==> config.mk <==
export PLATFORM = ihp-sg13g2
export DESIGN_NAME = regfile_dump_ctrl
export DESIGN_NICKNAME = d
export VERILOG_FILES = /design/src/rtl/regfile_dump_pkg.sv /design/src/rtl/regfile_dump_ctrl.sv
export SDC_FILE = /design/constraint.sdc
export NUM_CORES = 1
export LEC_CHECK = 0
export BUFFER_PORTS_ARGS = -buffer_cell sg13g2_buf_2
export CORE_MARGIN = 22
export CORE_UTILIZATION = 30
export DETAILED_ROUTE_END_ITERATION = 16
export MAX_ROUTING_LAYER = Metal4
export PLACE_DENSITY = 0.61
export SYNTH_ARGS = -nofsm -noshare
export SYNTH_HDL_FRONTEND = slang
export SYNTH_SLANG_ARGS = --single-unit
export TNS_END_PERCENT = 30
==> constraint.sdc <==
create_clock -name clk -period 1.3 [get_ports clk]
set_input_delay 0.065 -clock clk [delete_from_list [all_inputs] [get_ports clk]]
set_output_delay 0.065 -clock clk [all_outputs]
set_load 0.005 [all_outputs]
==> src/rtl/regfile_dump_pkg.sv <==
// Shared types and helpers for the register file dump controller.
// Holds the controller state encoding and the modulo-N address increment.
package regfile_dump_pkg;

  typedef enum logic [1:0] {
    IDLE  = 2'd0,
    RUN   = 2'd1,
    FLUSH = 2'd2
  } state_t;

  // Wrap-around increment for register files whose depth is not a power of two.
  function automatic int unsigned next_addr(input int unsigned addr, input int unsigned n);
    return (addr == n - 1) ? 32'd0 : addr + 32'd1;
  endfunction

endpackage

==> src/rtl/regfile_dump_ctrl.sv <==
// Sweeps a wrap-around address range of a single-read-port register file and
// streams the words out on a valid/ready interface with a last marker.
module regfile_dump_ctrl
  import regfile_dump_pkg::*;
#(
  parameter int WIDTH = 32,
  parameter int N     = 4,
  localparam int AW   = $clog2(N)
) (
  input  logic             clk,
  input  logic             rstn,
  input  logic             start,
  input  logic [AW-1:0]    start_addr,
  input  logic [AW:0]      count,
  input  logic             abort,
  output logic             busy,
  output logic             done,
  output logic             rf_read_en,
  output logic [AW-1:0]    rf_read_addr,
  input  logic [WIDTH-1:0] rf_data,
  output logic             m_valid,
  input  logic             m_ready,
  output logic [WIDTH-1:0] m_data,
  output logic             m_last
);

  localparam logic [AW:0] N_CNT = (AW+1)'(N);
  localparam logic [AW:0] ONE   = (AW+1)'(1);

  state_t           state_reg, state_next;
  logic [AW-1:0]    pointer_reg, pointer_next;
  logic [AW:0]      remaining_reg, remaining_next;
  logic             m_valid_reg, m_valid_next;
  logic             m_last_reg, m_last_next;
  logic [WIDTH-1:0] m_data_reg, m_data_next;
  logic             done_reg, done_next;
  logic             issue;
  logic [AW:0]      count_sat;

  always_ff @(posedge clk or negedge rstn) begin
    if (!rstn) begin
      state_reg     <= IDLE;
      pointer_reg   <= '0;
      remaining_reg <= '0;
      m_valid_reg   <= 1'b0;
      m_last_reg    <= 1'b0;
      m_data_reg    <= '0;
      done_reg      <= 1'b0;
    end else begin
      state_reg     <= state_next;
      pointer_reg   <= pointer_next;
      remaining_reg <= remaining_next;
      m_valid_reg   <= m_valid_next;
      m_last_reg    <= m_last_next;
      m_data_reg    <= m_data_next;
      done_reg      <= done_next;
    end
  end

  always_comb begin
    state_next     = state_reg;
    pointer_next   = pointer_reg;
    remaining_next = remaining_reg;
    m_valid_next   = m_valid_reg;
    m_last_next    = m_last_reg;
    m_data_next    = m_data_reg;
    done_next      = 1'b0;
    issue          = 1'b0;
    count_sat      = (count > N_CNT) ? N_CNT : count;

    case (state_reg)
      IDLE: begin
        // Start outranks a simultaneous abort here; a zero-length request only pulses done.
        if (start) begin
          pointer_next   = start_addr;
          remaining_next = count_sat;
          if (count_sat == '0) begin
            done_next = 1'b1;
          end else begin
            state_next = RUN;
          end
        end
      end
      RUN: begin
        if (abort) begin
          state_next   = IDLE;
          m_valid_next = 1'b0;
          m_last_next  = 1'b0;
        end else begin
          issue = (!m_valid_reg || m_ready) && (remaining_reg != '0);
          if (issue) begin
            m_data_next    = rf_data;
            m_valid_next   = 1'b1;
            m_last_next    = (remaining_reg == ONE);
            remaining_next = remaining_reg - ONE;
            pointer_next   = AW'(next_addr(32'(pointer_reg), N));
            if (remaining_reg == ONE) begin
              state_next = FLUSH;
            end
          end else if (m_valid_reg && m_ready) begin
            m_valid_next = 1'b0;
          end
        end
      end
      FLUSH: begin
        if (abort) begin
          state_next   = IDLE;
          m_valid_next = 1'b0;
          m_last_next  = 1'b0;
        end else if (m_valid_reg && m_ready) begin
          state_next   = IDLE;
          m_valid_next = 1'b0;
          m_last_next  = 1'b0;
          done_next    = 1'b1;
        end
      end
      default: begin
        state_next = IDLE;
      end
    endcase
  end

  assign busy         = (state_reg != IDLE);
  assign done         = done_reg;
  assign rf_read_en   = issue;
  assign rf_read_addr = pointer_reg;
  assign m_valid      = m_valid_reg;
  assign m_data       = m_data_reg;
  assign m_last       = m_last_reg;

endmodule
# Yosys cells after proc, flatten, opt, wreduce, memory -nomap -nowiden

Cells that the tools add are included.

Equality and inequality tests: 11
Muxes and demuxes: 35
$lt $le $gt $ge: 1
Add/sub/neg operators: 2
Reductions and logical operators: 14
Bitwise logic cells: 1

Operator list:

| cell                                                                  | count |
|---|---|
| 2-bit two-way mux                                                     | 11 |
| 1-bit two-way mux                                                     | 14 |
| 3-bit two-way mux                                                     | 4 |
| 3-bit != test, second input constant                                  | 3 |
| 2-bit != test, second input constant                                  | 4 |
| 1-bit one-hot mux with 2 select lines                                 | 3 |
| 2-bit one-hot mux with 3 select lines                                 | 1 |
| 3-bit one-hot mux with 2 select lines                                 | 1 |
| 3-bit AND reduction                                                   | 2 |
| 2-bit nonzero test                                                    | 3 |
| 5-bit AND reduction                                                   | 1 |
| 2-bit equality test, second input constant                            | 2 |
| 2-bit one-hot mux with 2 select lines                                 | 1 |
| 4-bit AND reduction                                                   | 1 |
| 3-bit by 1-bit equality test with 1-bit output, second input constant | 1 |
| 3-bit > comparator, second input constant                             | 1 |
| 3-bit logical NOT                                                     | 1 |
| 3-bit nonzero test                                                    | 1 |
| 3-bit by 1-bit subtractor with 3-bit output, second input constant    | 1 |
| 2-bit by 1-bit adder with 2-bit output, second input constant         | 1 |
| 2-bit by 1-bit equality test with 1-bit output, second input constant | 1 |
| 1-bit logical AND                                                     | 2 |
| 2-bit logical NOT                                                     | 1 |
| 1-bit logical NOT                                                     | 1 |
| 2 further kinds                                                       | 2 |

Output and inout port bits: 39
Bits in registers: 42
Word-level logic and storage cells: 71

# Longest topological paths before layout

Gate-level depths: netlist of run 1.

Depth in word-level cells: 6
Depth in mapped cells: 6
Mapped depth without buffers: 4

# Worst setup path after synthesis of run 1

Ideal clock, no wire load.

Kind: reg-to-reg
Start: reg m_valid_reg (netlist: m_valid)
End: reg m_data_reg[10] (netlist: m_data[10])
Arrival time: 0.889 ns
Cell stages (with the launch flop): 7
Period minus slack after synthesis: 1.011 ns
Setup slack: 0.289 ns
Path buffers: 2
Data required time: 1.178 ns
Cells stage by stage: dfrbpq_1 > nor2b_2 > nor3_2 > and2_1 > buf_8 > buf_16 > mux2_1

Word-level cells in the longest chain between the ends: 4

Ends and longest elaborated chain:

| element                              | RTL line                | text |
|---|---|---|
| start: declaration                   | regfile_dump_ctrl.sv:33 | `logic m_valid_reg, m_valid_next;` |
| start signal: assignment             | regfile_dump_ctrl.sv:53 | `m_valid_reg <= m_valid_next;` |
| 1-bit logical NOT                    | regfile_dump_ctrl.sv:90 | `issue = (!m_valid_reg \|\| m_ready) && (remaining_reg != '0);` |
| 1-bit logical OR                     | regfile_dump_ctrl.sv:90 |  |
| 1-bit logical AND                    | regfile_dump_ctrl.sv:90 |  |
| 3-bit AND reduction (no source line) | --                      |  |
| end signal: assignment               | regfile_dump_ctrl.sv:55 | `m_data_reg <= m_data_next;` |
| end: declaration                     | regfile_dump_ctrl.sv:35 | `logic [WIDTH-1:0] m_data_reg, m_data_next;` |

No other way between the ends.
A chain may end at the register's enable or synchronous reset.

# Worst setup path in the final report of run 1

Start: reg remaining_reg[0]
End: reg m_data_reg[21] (netlist: m_data[21])

Word-level cells in the longest chain between the ends: 3

Ends and longest elaborated chain:

| element                              | RTL line                | text |
|---|---|---|
| start: declaration                   | regfile_dump_ctrl.sv:32 | `logic [AW:0] remaining_reg, remaining_next;` |
| start signal: assignment             | regfile_dump_ctrl.sv:52 | `remaining_reg <= remaining_next;` |
| 3-bit nonzero test                   | regfile_dump_ctrl.sv:90 |  |
| 1-bit logical AND                    | regfile_dump_ctrl.sv:90 |  |
| 3-bit AND reduction (no source line) | --                      |  |

No other way between the ends.

==> impl_metrics.csv, run 1 <==
group,metric,value,unit
sta,period_share,89.7,%
place,port_buffers,80,
synthesis,ys_top_cells_by_count,"42 x dfrbpq_1, 28 x mux2_1, 9 x o21ai_1",
global_routing,grt_max_degree,9,
synthesis,ys_warn_count,1,
sta,max_freq,0.857,GHz
drt,dr_wl_metal3,3500,µm
critical_path,worstPathCellList,"nor3_2, nor3_2, and2_2, buf_1, mux2_1",
min_path,whs_path_depth,2,
critical_path,crit_buf_inv,1,
drt,routedWlPerCell,28.1,µm
critical_path,r2r_start,"remaining_reg[0]",
die,nWellTaps,0,
drt,antenna_left,0,
drt,dr_wl_metal4,25,µm
drt,drtIter0Drc,79,
sta,drv_fanout,0,
critical_path,worst_setup_path_start_kind,"flip-flop",
sta,tns,0,ps
finish,drive_gt1_share,38.3,%
finish,final_cell_area,0.00438,mm²
sta,finClkSkew,4.99,ps
critical_path,cp_data_arrival_time,1280,ps
cts,cts_tree,"done",
min_path,min-delay-start,"rf_data[28]",
die,ios,81,
synthesis,synth.area.top_cells,"dfrbpq_1 59%, mux2_1 15%, buf_16 3.9%",
global_routing,grt_pass1_vias,1604,
die,die-area,0.0231,mm²
pwr,power_leakage,459,nW
global_routing,grt_usage,6.13,%
critical_path,path_class,"reg -> reg",
critical_path,critPathTopFamily,"simple AND/OR/NAND/NOR gates",
sta,max_slew.worst_pin.slew,290,ps
global_routing,overflow,0,
critical_path,path_common_cell,"nor3_2",
synthesis,syn_area,0.00349,mm²
critical_path,cp_slowest_cell,"dfrbpq_1",
critical_path,reg2reg_setup_slack,130,ps
place,hpwl,5990,µm
sta,fin_crit,1170,ps
finish,area_growth,25.5,%
die,die_h,152,µm
drt,drc,0,
drt,finalWirelength,7330,µm
place,dpl_cell_area,0.00417,mm²
drt,routed_via_density,5.48,
job,max-cap-violations,0,
global_routing,antenna_found_initial,0,
cts,clkSinkCount,42,
finish,nNetsFinal,299,
synthesis,synth_top_area_cell,"dfrbpq_1",
finish,largest_reg_flops,32,
min_path,hp-class,"in -> reg",
die,num_rows,28,
critical_path,crit_path_max_fanout,7,
synthesis,synth_ff_type,"dfrbpq_1",
place,dp_cells,244,
critical_path,rr_worst_depth,5,
critical_path,critPathRequiredTime,1410,ps
synthesis,avgSynthCellArea,23.1,µm²
critical_path,cp-startpoint,"remaining_reg[0]",
sta,rsz0062_at_grt,"no",
finish,final_util,38.5,%
pwr,power_density,1070,mW/mm²
sta,setup_viol,0,
cts,clk_transition_reported_paths,50,ps
synthesis,yosysUniqueCellTypes,28,
critical_path,max_stage_delay,250,ps
sta,maxSlewHeadroom,88.4,%
min_path,min_to,"m_data[28]",
synthesis,synth_top_area_share,58.9,%
pwr,ir_drop,5.77,mV
drt,dr.pass1.iters,4,
die,initial_core_util,30.7,%
drt,routed.top_layer,"Metal4",
synthesis,syn_inst,151,
synthesis,ys_ff_latch,42,
synthesis,yosysSeqAreaShare,58.9,%
synthesis,yosys.cell_count.top_type,"dfrbpq_1",
cts,clockBufferDepth,2,
critical_path,worst_setup_path_end_kind,"flip-flop",
finish,antennaDiodeCount,0,
critical_path,reg2reg_to,"m_data[21]",
cts,clk_latency,230,ps
die,core_region_area,0.0114,mm²
cts,ctsHtreeMaxLevel,3,
die,die_w,152,µm
sta,finalMaxSlewViolations,0,
finish,layout.cells.non_filler,261,
cts,cts_root_buf,"buf_4",
pwr,total_power,4.71,mW
sta,hold_viol_final,0,
finish,nFillCells,724,
drt,num_vias,1431,
global_routing,grt_pass1_wl,11000,µm
status,status,"finished, final reports clean",
drt,metal2Wirelength,3810,µm
place,gp_congestion,0.689,
synthesis,syn_nets,193,
cts,cts_made_buffers,9,
power breakdown:
| part | switching, mW | internal [mW] | total [mW] |
|---|---|---|---|
| clock | 0.292 | 0.268 | 0.560 |
| combinational | 0.541 | 0.814 | 1.36 |
| sequential | 0.209 | 2.58 | 2.79 |
worst register-to-register path, stage delays in order, from the launching register on:
cell	delay [ps]
dfrbpq_1	250
nor3_2	100
nor3_2	110
and2_2	170
buf_1	210
mux2_1	210
per-stage QoR:
step	setup slack [ps]	hold slack [ps]
after floorplan	289	162
after global placement	115	254
after detailed placement	69.6	254
after CTS	20.5	9.57
after global routing	30.8	0.934
final	134	28.1
placed cells by master (no fill, tap or decap), drive strengths merged, types with 4 or more instances in the layout:
| cell type | count |
|---|---|
| buf | 109 |
| dfrbpq | 42 |
| mux2 | 32 |
| inv | 13 |
| o21ai | 9 |
| nor2 | 8 |
| nand3 | 6 |
| a21oi | 6 |
| nor3 | 5 |
| nand2b | 4 |
| nand2 | 4 |
cell type report:
type	instances	area, µm²	area share [%]
timing repair buffer	102	913	20.8
clock inverter	6	32.7	0.745
sequential	42	2060	47.0
multi-input combinational	95	1210	27.6
clock buffer	9	131	2.98
inverter	7	38.1	0.870
repair_timing:
action / CTS / global route
setup buffers: 0 / 0
setup endpoints to repair: 1 / 9
hold buffers: 0 / 2
endpoints found under the hold margin: 0 / 2
resized for setup: 1 / 3
cells by family (layout without fill, tap and decap cells):
| group | count (synthesis) | in the layout | share of synthesized area, % |
|---|---|---|---|
| mux | 32 | 32 | 16.8 |
| compound gates | 21 | 21 | 6.08 |
| simple gates | 42 | 42 | 11.7 |
| flops | 42 | 42 | 58.9 |
| buf+inv | 14 | 124 | 6.49 |
worst max path at each step:
stage / cells past startpoint / to / slack [ps]
6_report: 5 / m_data[21] / 130
3_5_place_dp: 5 / m_data[4] / 70
2_1_floorplan: 6 / m_data[10] / 290
5_1_grt: 5 / rf_read_en / 30
3_3_place_gp: 5 / m_data[6] / 110
4_1_cts: 5 / rf_read_en / 20
layer usage:
metal   track usage (%)  up-vias
Metal5                -        -
Metal4                0        0
Metal3             7.48        5
Metal2             10.5      639
Metal1                -      787
Power figures use the tool's default switching activity.
==> run 2: changes to the inputs <==
--- a/config.mk
+++ b/config.mk
@@ -7,10 +7,11 @@
 export LEC_CHECK = 0
 export BUFFER_PORTS_ARGS = -buffer_cell sg13g2_buf_2
 export CORE_MARGIN = 22
-export CORE_UTILIZATION = 30
+export CORE_UTILIZATION = 40
+export CTS_CLUSTER_SIZE = 8
 export DETAILED_ROUTE_END_ITERATION = 16
 export MAX_ROUTING_LAYER = Metal4
-export PLACE_DENSITY = 0.61
+export PLACE_DENSITY = 0.75
 export SYNTH_ARGS = -nofsm -noshare
 export SYNTH_HDL_FRONTEND = slang
 export SYNTH_SLANG_ARGS = --single-unit
==> run 2 against run 1 <==
Highest routed layer unchanged; count of clock-buffer cells in the layout did not move; critical path depth did not move; hold slack got worse by 1.2 ps; setup slack got worse by 43 ps; die area fell by 18%.
==> impl_metrics.csv, run 2 (synthesis gave the netlist of run 1 again) <==
group,metric,value,unit
global_routing,grt_usage,7.49,%
sta,hold_viol_final,0,
global_routing,antenna_found_initial,0,
status,status,"finished, final reports clean",
place,gp_congestion,0.726,
global_routing,grt_pass1_wl,10900,µm
cts,clk_transition_reported_paths,40,ps
place,dp_cells,242,
die,die-area,0.0189,mm²
finish,antennaDiodeCount,0,
critical_path,path_class,"reg -> reg",
finish,final_common_cell,"buf_2",
cts,clkSinkCount,42,
sta,fin_ws,90.8,ps
critical_path,critPathRequiredTime,1410,ps
place,port_buffers,80,
drt,metal2Wirelength,3750,µm
place,hpwl,6020,µm
finish,layout.cells.non_filler,263,
sta,setup_viol,0,
cts,cts_made_buffers,9,
cts,clk_latency,230,ps
pwr,power_leakage,278,nW
place,dpl_cell_area,0.00417,mm²
critical_path,worst_setup_path_start_kind,"flip-flop",
finish,final_cell_area,0.00443,mm²
die,nWellTaps,0,
global_routing,grt_max_degree,9,
critical_path,worst_setup_path_end_kind,"flip-flop",
global_routing,grt_pass1_vias,1557,
die,num_rows,24,
critical_path,crit_path_max_fanout,7,
cts,clockBufferDepth,2,
die,core_region_area,0.00845,mm²
drt,finalWirelength,7450,µm
global_routing,overflow,0,
min_path,hp-class,"in -> reg",
drt,dr_wl_metal4,51,µm
sta,rsz0062_at_grt,"no",
sta,finClkSkew,3.58,ps
sta,max_freq,0.827,GHz
drt,dr_wl_metal3,3650,µm
finish,nNetsFinal,301,
cts,ctsHtreeMaxLevel,3,
die,die_h,137,µm
drt,drtIter0Drc,37,
finish,drive_gt1_share,38.8,%
job,max-cap-violations,0,
critical_path,max_stage_delay,250,ps
cts,cts_root_buf,"buf_4",
cts,cts_tree,"done",
pwr,ir_drop,5.22,mV
finish,area_growth,26.9,%
die,ios,81,
sta,maxSlewHeadroom,85.6,%
finish,largest_reg_flops,32,
finish,layout_common_cells,"85 x buf_2, 42 x dfrbpq_1, 28 x mux2_1",
finish,final_util,52.4,%
finish,multi_input_area,0.00121,mm²
drt,drc,0,
sta,tns,0,ps
die,die_w,137,µm
critical_path,cp_data_arrival_time,1320,ps
drt,routedWlPerCell,28.3,µm
finish,nFillCells,479,
finish,regArea,0.00206,mm²
place,place_ws,96.0,ps
pwr,total_power,4.73,mW
critical_path,path_common_cell,"nor3_2",
pwr,power_density,1070,mW/mm²
sta,max_slew.worst_pin.slew,361,ps
sta,whs,26.9,ps
drt,routed_via_density,5.62,
sta,fin_crit,1210,ps
sta,period_share,93.0,%
sta,finalMaxSlewViolations,0,
critical_path,cp_slowest_cell,"dfrbpq_1",
critical_path,worstPathCellList,"nor3_2, nor3_2, and2_1, buf_1, mux2_1",
die,initial_core_util,41.3,%
sta,drv_fanout,0,
drt,num_vias,1478,
drt,antenna_left,0,
drt,dr.pass1.iters,4,
run 2: changes by cell type in the layout (fill, tap and decap cells not counted):
cell / previous run / this run
and2_1: 0 / 1
and2_2: 1 / 0
buf_1: 18 / 13
buf_2: 81 / 85
buf_4: 10 / 9
dlygate4sd3_1: 2 / 6
run 2: worst max-delay path: cells and delay by family, from the launching register on:
kind / cells / cell delay (ps)
buffers and inverters: 1 / 230
DFF: 1 / 250
muxes: 1 / 210
and+or+nand+nor: 3 / 410
run 2: what timing repair did:
item,4_1_cts,5_1_grt
hold buffers,0,6
gates resized for setup,0,0
endpoints found under the hold margin,0,6
setup buffers,0,0
run 2: layout make-up:
cell class,count,share of cell area (%)
flip-flops and latches,42,46.4
multi-input cells,95,27.3
repair buffers,104,21.7
clock buffers,9,2.95
inverters,7,0.860
clock inverters,6,0.737
run 2: final timing paths:
path	startpoint	endpoint	slack, ps	cells past startpoint
min in group asynchronous	rstn	state_reg[1]	70	1
min	rf_data[22]	m_data[22]	30	2
min reg2reg	rf_read_addr[1]	rf_read_addr[1]	320	2
max	remaining_reg[0]	m_data[26]	90	5
max in group asynchronous	rstn	m_data[13]	800	3
max reg2reg	remaining_reg[0]	m_data[26]	90	5
run 2: layer usage:
metal / global-route usage, % / part of all wire [%]
Metal5: - / 0
Metal3: 9.18 / 49
Metal4: 0 / 0.68
Metal2: 12.7 / 50
run 2: report_power, final:
group          switching (mW)  internal (mW)
sequential              0.215           2.58
combinational           0.552          0.813
clock                   0.301          0.268
==> run 3: changes to the inputs <==
--- a/config.mk
+++ b/config.mk
@@ -6,12 +6,14 @@
 export NUM_CORES = 1
 export LEC_CHECK = 0
 export BUFFER_PORTS_ARGS = -buffer_cell sg13g2_buf_2
+export CELL_PAD_IN_SITES_DETAIL_PLACEMENT = 2
+export CELL_PAD_IN_SITES_GLOBAL_PLACEMENT = 2
 export CORE_MARGIN = 22
-export CORE_UTILIZATION = 40
+export CORE_UTILIZATION = 33
 export CTS_CLUSTER_SIZE = 8
 export DETAILED_ROUTE_END_ITERATION = 16
 export MAX_ROUTING_LAYER = Metal4
-export PLACE_DENSITY = 0.75
+export PLACE_DENSITY = 0.88
 export SYNTH_ARGS = -nofsm -noshare
 export SYNTH_HDL_FRONTEND = slang
 export SYNTH_SLANG_ARGS = --single-unit
==> run 3 against run 2 <==
Setup slack better by 48 ps; total power up 2.6%; register-to-register slack better by 50 ps; cell area up 4.7%; count of clock-buffer cells in the layout unchanged; critical path depth up 1; utilization down 8.2 points; largest cell class unchanged; sequential cell count unchanged; largest power group unchanged; clock skew up 2.2 ps; via count up 5.5%; final cell count up 5.3%; sequential share of layout area down 2.1 points.
==> impl_metrics.csv, run 3 (synthesis gave the netlist of run 1 again) <==
group,metric,value,unit
drt,antenna_left,0,
global_routing,grt_max_degree,9,
job,max-cap-violations,0,
drt,routed_via_density,5.63,
critical_path,cp_data_arrival_time,1280,ps
sta,max_slew.worst_pin.slew,226,ps
global_routing,grt_pass1_wl,12500,µm
min_path,whs_path_depth,2,
sta,drv_fanout,0,
sta,setup_viol,0,
die,num_rows,27,
finish,final_util,44.3,%
global_routing,antenna_found_initial,0,
drt,dr.pass1.iters,4,
sta,rsz0062_at_grt,"no",
finish,drive_gt1_share,37.9,%
die,die_w,147,µm
pwr,ir_drop,7.45,mV
cts,clk_transition_reported_paths,50,ps
die,initial_core_util,33.3,%
drt,num_vias,1560,
drt,finalWirelength,9080,µm
finish,antennaDiodeCount,0,
die,nWellTaps,0,
critical_path,rr_worst_depth,6,
critical_path,path_class,"reg -> reg",
critical_path,critPathRequiredTime,1420,ps
place,hpwl,6910,µm
min_path,hp-class,"in -> reg",
sta,max_freq,0.861,GHz
critical_path,cp_slowest_cell,"dfrbpq_1",
drt,routedWlPerCell,32.8,µm
finish,largest_reg_flops,32,
cts,cts_made_buffers,9,
pwr,power_density,1050,mW/mm²
place,gp_congestion,0.670,
sta,hold_viol_final,0,
critical_path,path_common_cell,"nor3_2",
cts,cts_root_buf,"buf_4",
drt,drtIter0Drc,57,
die,ios,81,
drt,drc,0,
sta,finalMaxSlewViolations,0,
cts,ctsHtreeMaxLevel,3,
place,port_buffers,80,
sta,finClkSkew,5.77,ps
sta,maxSlewHeadroom,91.0,%
pwr,power_leakage,393,nW
finish,area_growth,32.8,%
sta,whs,22.7,ps
cts,cts_tree,"done",
critical_path,crit_path_max_fanout,8,
die,die_h,147,µm
critical_path,max_stage_delay,220,ps
cts,clk_latency,230,ps
finish,final_common_cell,"buf_2",
status,status,"finished, final reports clean",
critical_path,worst_setup_path_start_kind,"flip-flop",
global_routing,overflow,0,
critical_path,worstPathCellList,"nor3_2, nor3_2, and2_2, buf_8, buf_2, mux2_2",
finish,layout_common_cells,"85 x buf_2, 42 x dfrbpq_1, 28 x mux2_1",
sta,period_share,89.4,%
sta,tns,0,ps
global_routing,grt_pass1_vias,1653,
cts,clockBufferDepth,2,
place,dpl_cell_area,0.00418,mm²
cts,clkSinkCount,42,
sta,fin_crit,1160,ps
global_routing,grt_usage,7.74,%
finish,final_cell_area,0.00464,mm²
die,die-area,0.0216,mm²
critical_path,worst_setup_path_end_kind,"flip-flop",
finish,nNetsFinal,315,
die,core_region_area,0.0105,mm²
-- run 3: cell types whose count changed in the layout (fill, tap and decap cells not counted), sizes merged --
| cell | change |
|---|---|
| buf | +5 |
| dlygate4sd3 | +9 |
-- run 3: what timing repair did --
| action | 4_1_cts | 5_1_grt |
|---|---|---|
| setup endpoints to repair | 1 | 1 |
| endpoints found under the hold margin | 0 | 15 |
| setup buffers | 0 | 4 |
| resized for setup | 1 | 0 |
| pin swaps | 0 | 1 |
| hold buffers | 0 | 15 |
-- run 3: worst paths after layout --
| kind | start | endpoint | slack, ps |
|---|---|---|---|
| setup / recovery | remaining_reg[1] | m_data[5] | 140 |
| hold reg to reg | m_data[18] | m_data[18] | 320 |
| min in group asynchronous | rstn | m_data[1] | 40 |
| setup reg to reg | remaining_reg[1] | m_data[5] | 140 |
| max in group asynchronous | rstn | m_valid | 830 |
| hold / removal | rf_data[29] | m_data[29] | 20 |
-- run 3: cell type report --
cell class | instances | area, µm²
clock buffer | 9 | 131
clock inverter | 6 | 32.7
fill | 665 | 5840
inverter | 7 | 38.1
multi-input combinational | 95 | 1210
sequential | 42 | 2060
timing repair buffer | 118 | 1170
-- run 3: power by group --
part           total (mW)  switching, mW  internal, mW
logic                1.47          0.603         0.863
registers            2.81          0.228          2.58
clock network       0.578          0.309         0.268
total                4.86           1.14          3.72
-- run 3: per-stage QoR --
stage                     setup WS (ps)  total power, mW  std cells
after floorplan                     289             3.60        151
after global placement              139             4.19        243
after detailed placement           62.2             4.27        243
after CTS                          55.7             4.86        258
after global routing               61.1             5.13        277
final                               138             4.86        277
-- run 3: layer usage --
layer   up-vias  track usage, %  wire length (µm)
Metal1      816               -                 -
Metal2      728            14.1              5140
Metal3       16            8.74              3900
Metal4        0               0                42
Metal5        -               -                 0
-- run 3: critical path, delay by kind of cell (launching register included) --
family	cells	cell delay (ps)
flops	1	220
buf+inv	2	230
simple gates	3	380
mux	1	210
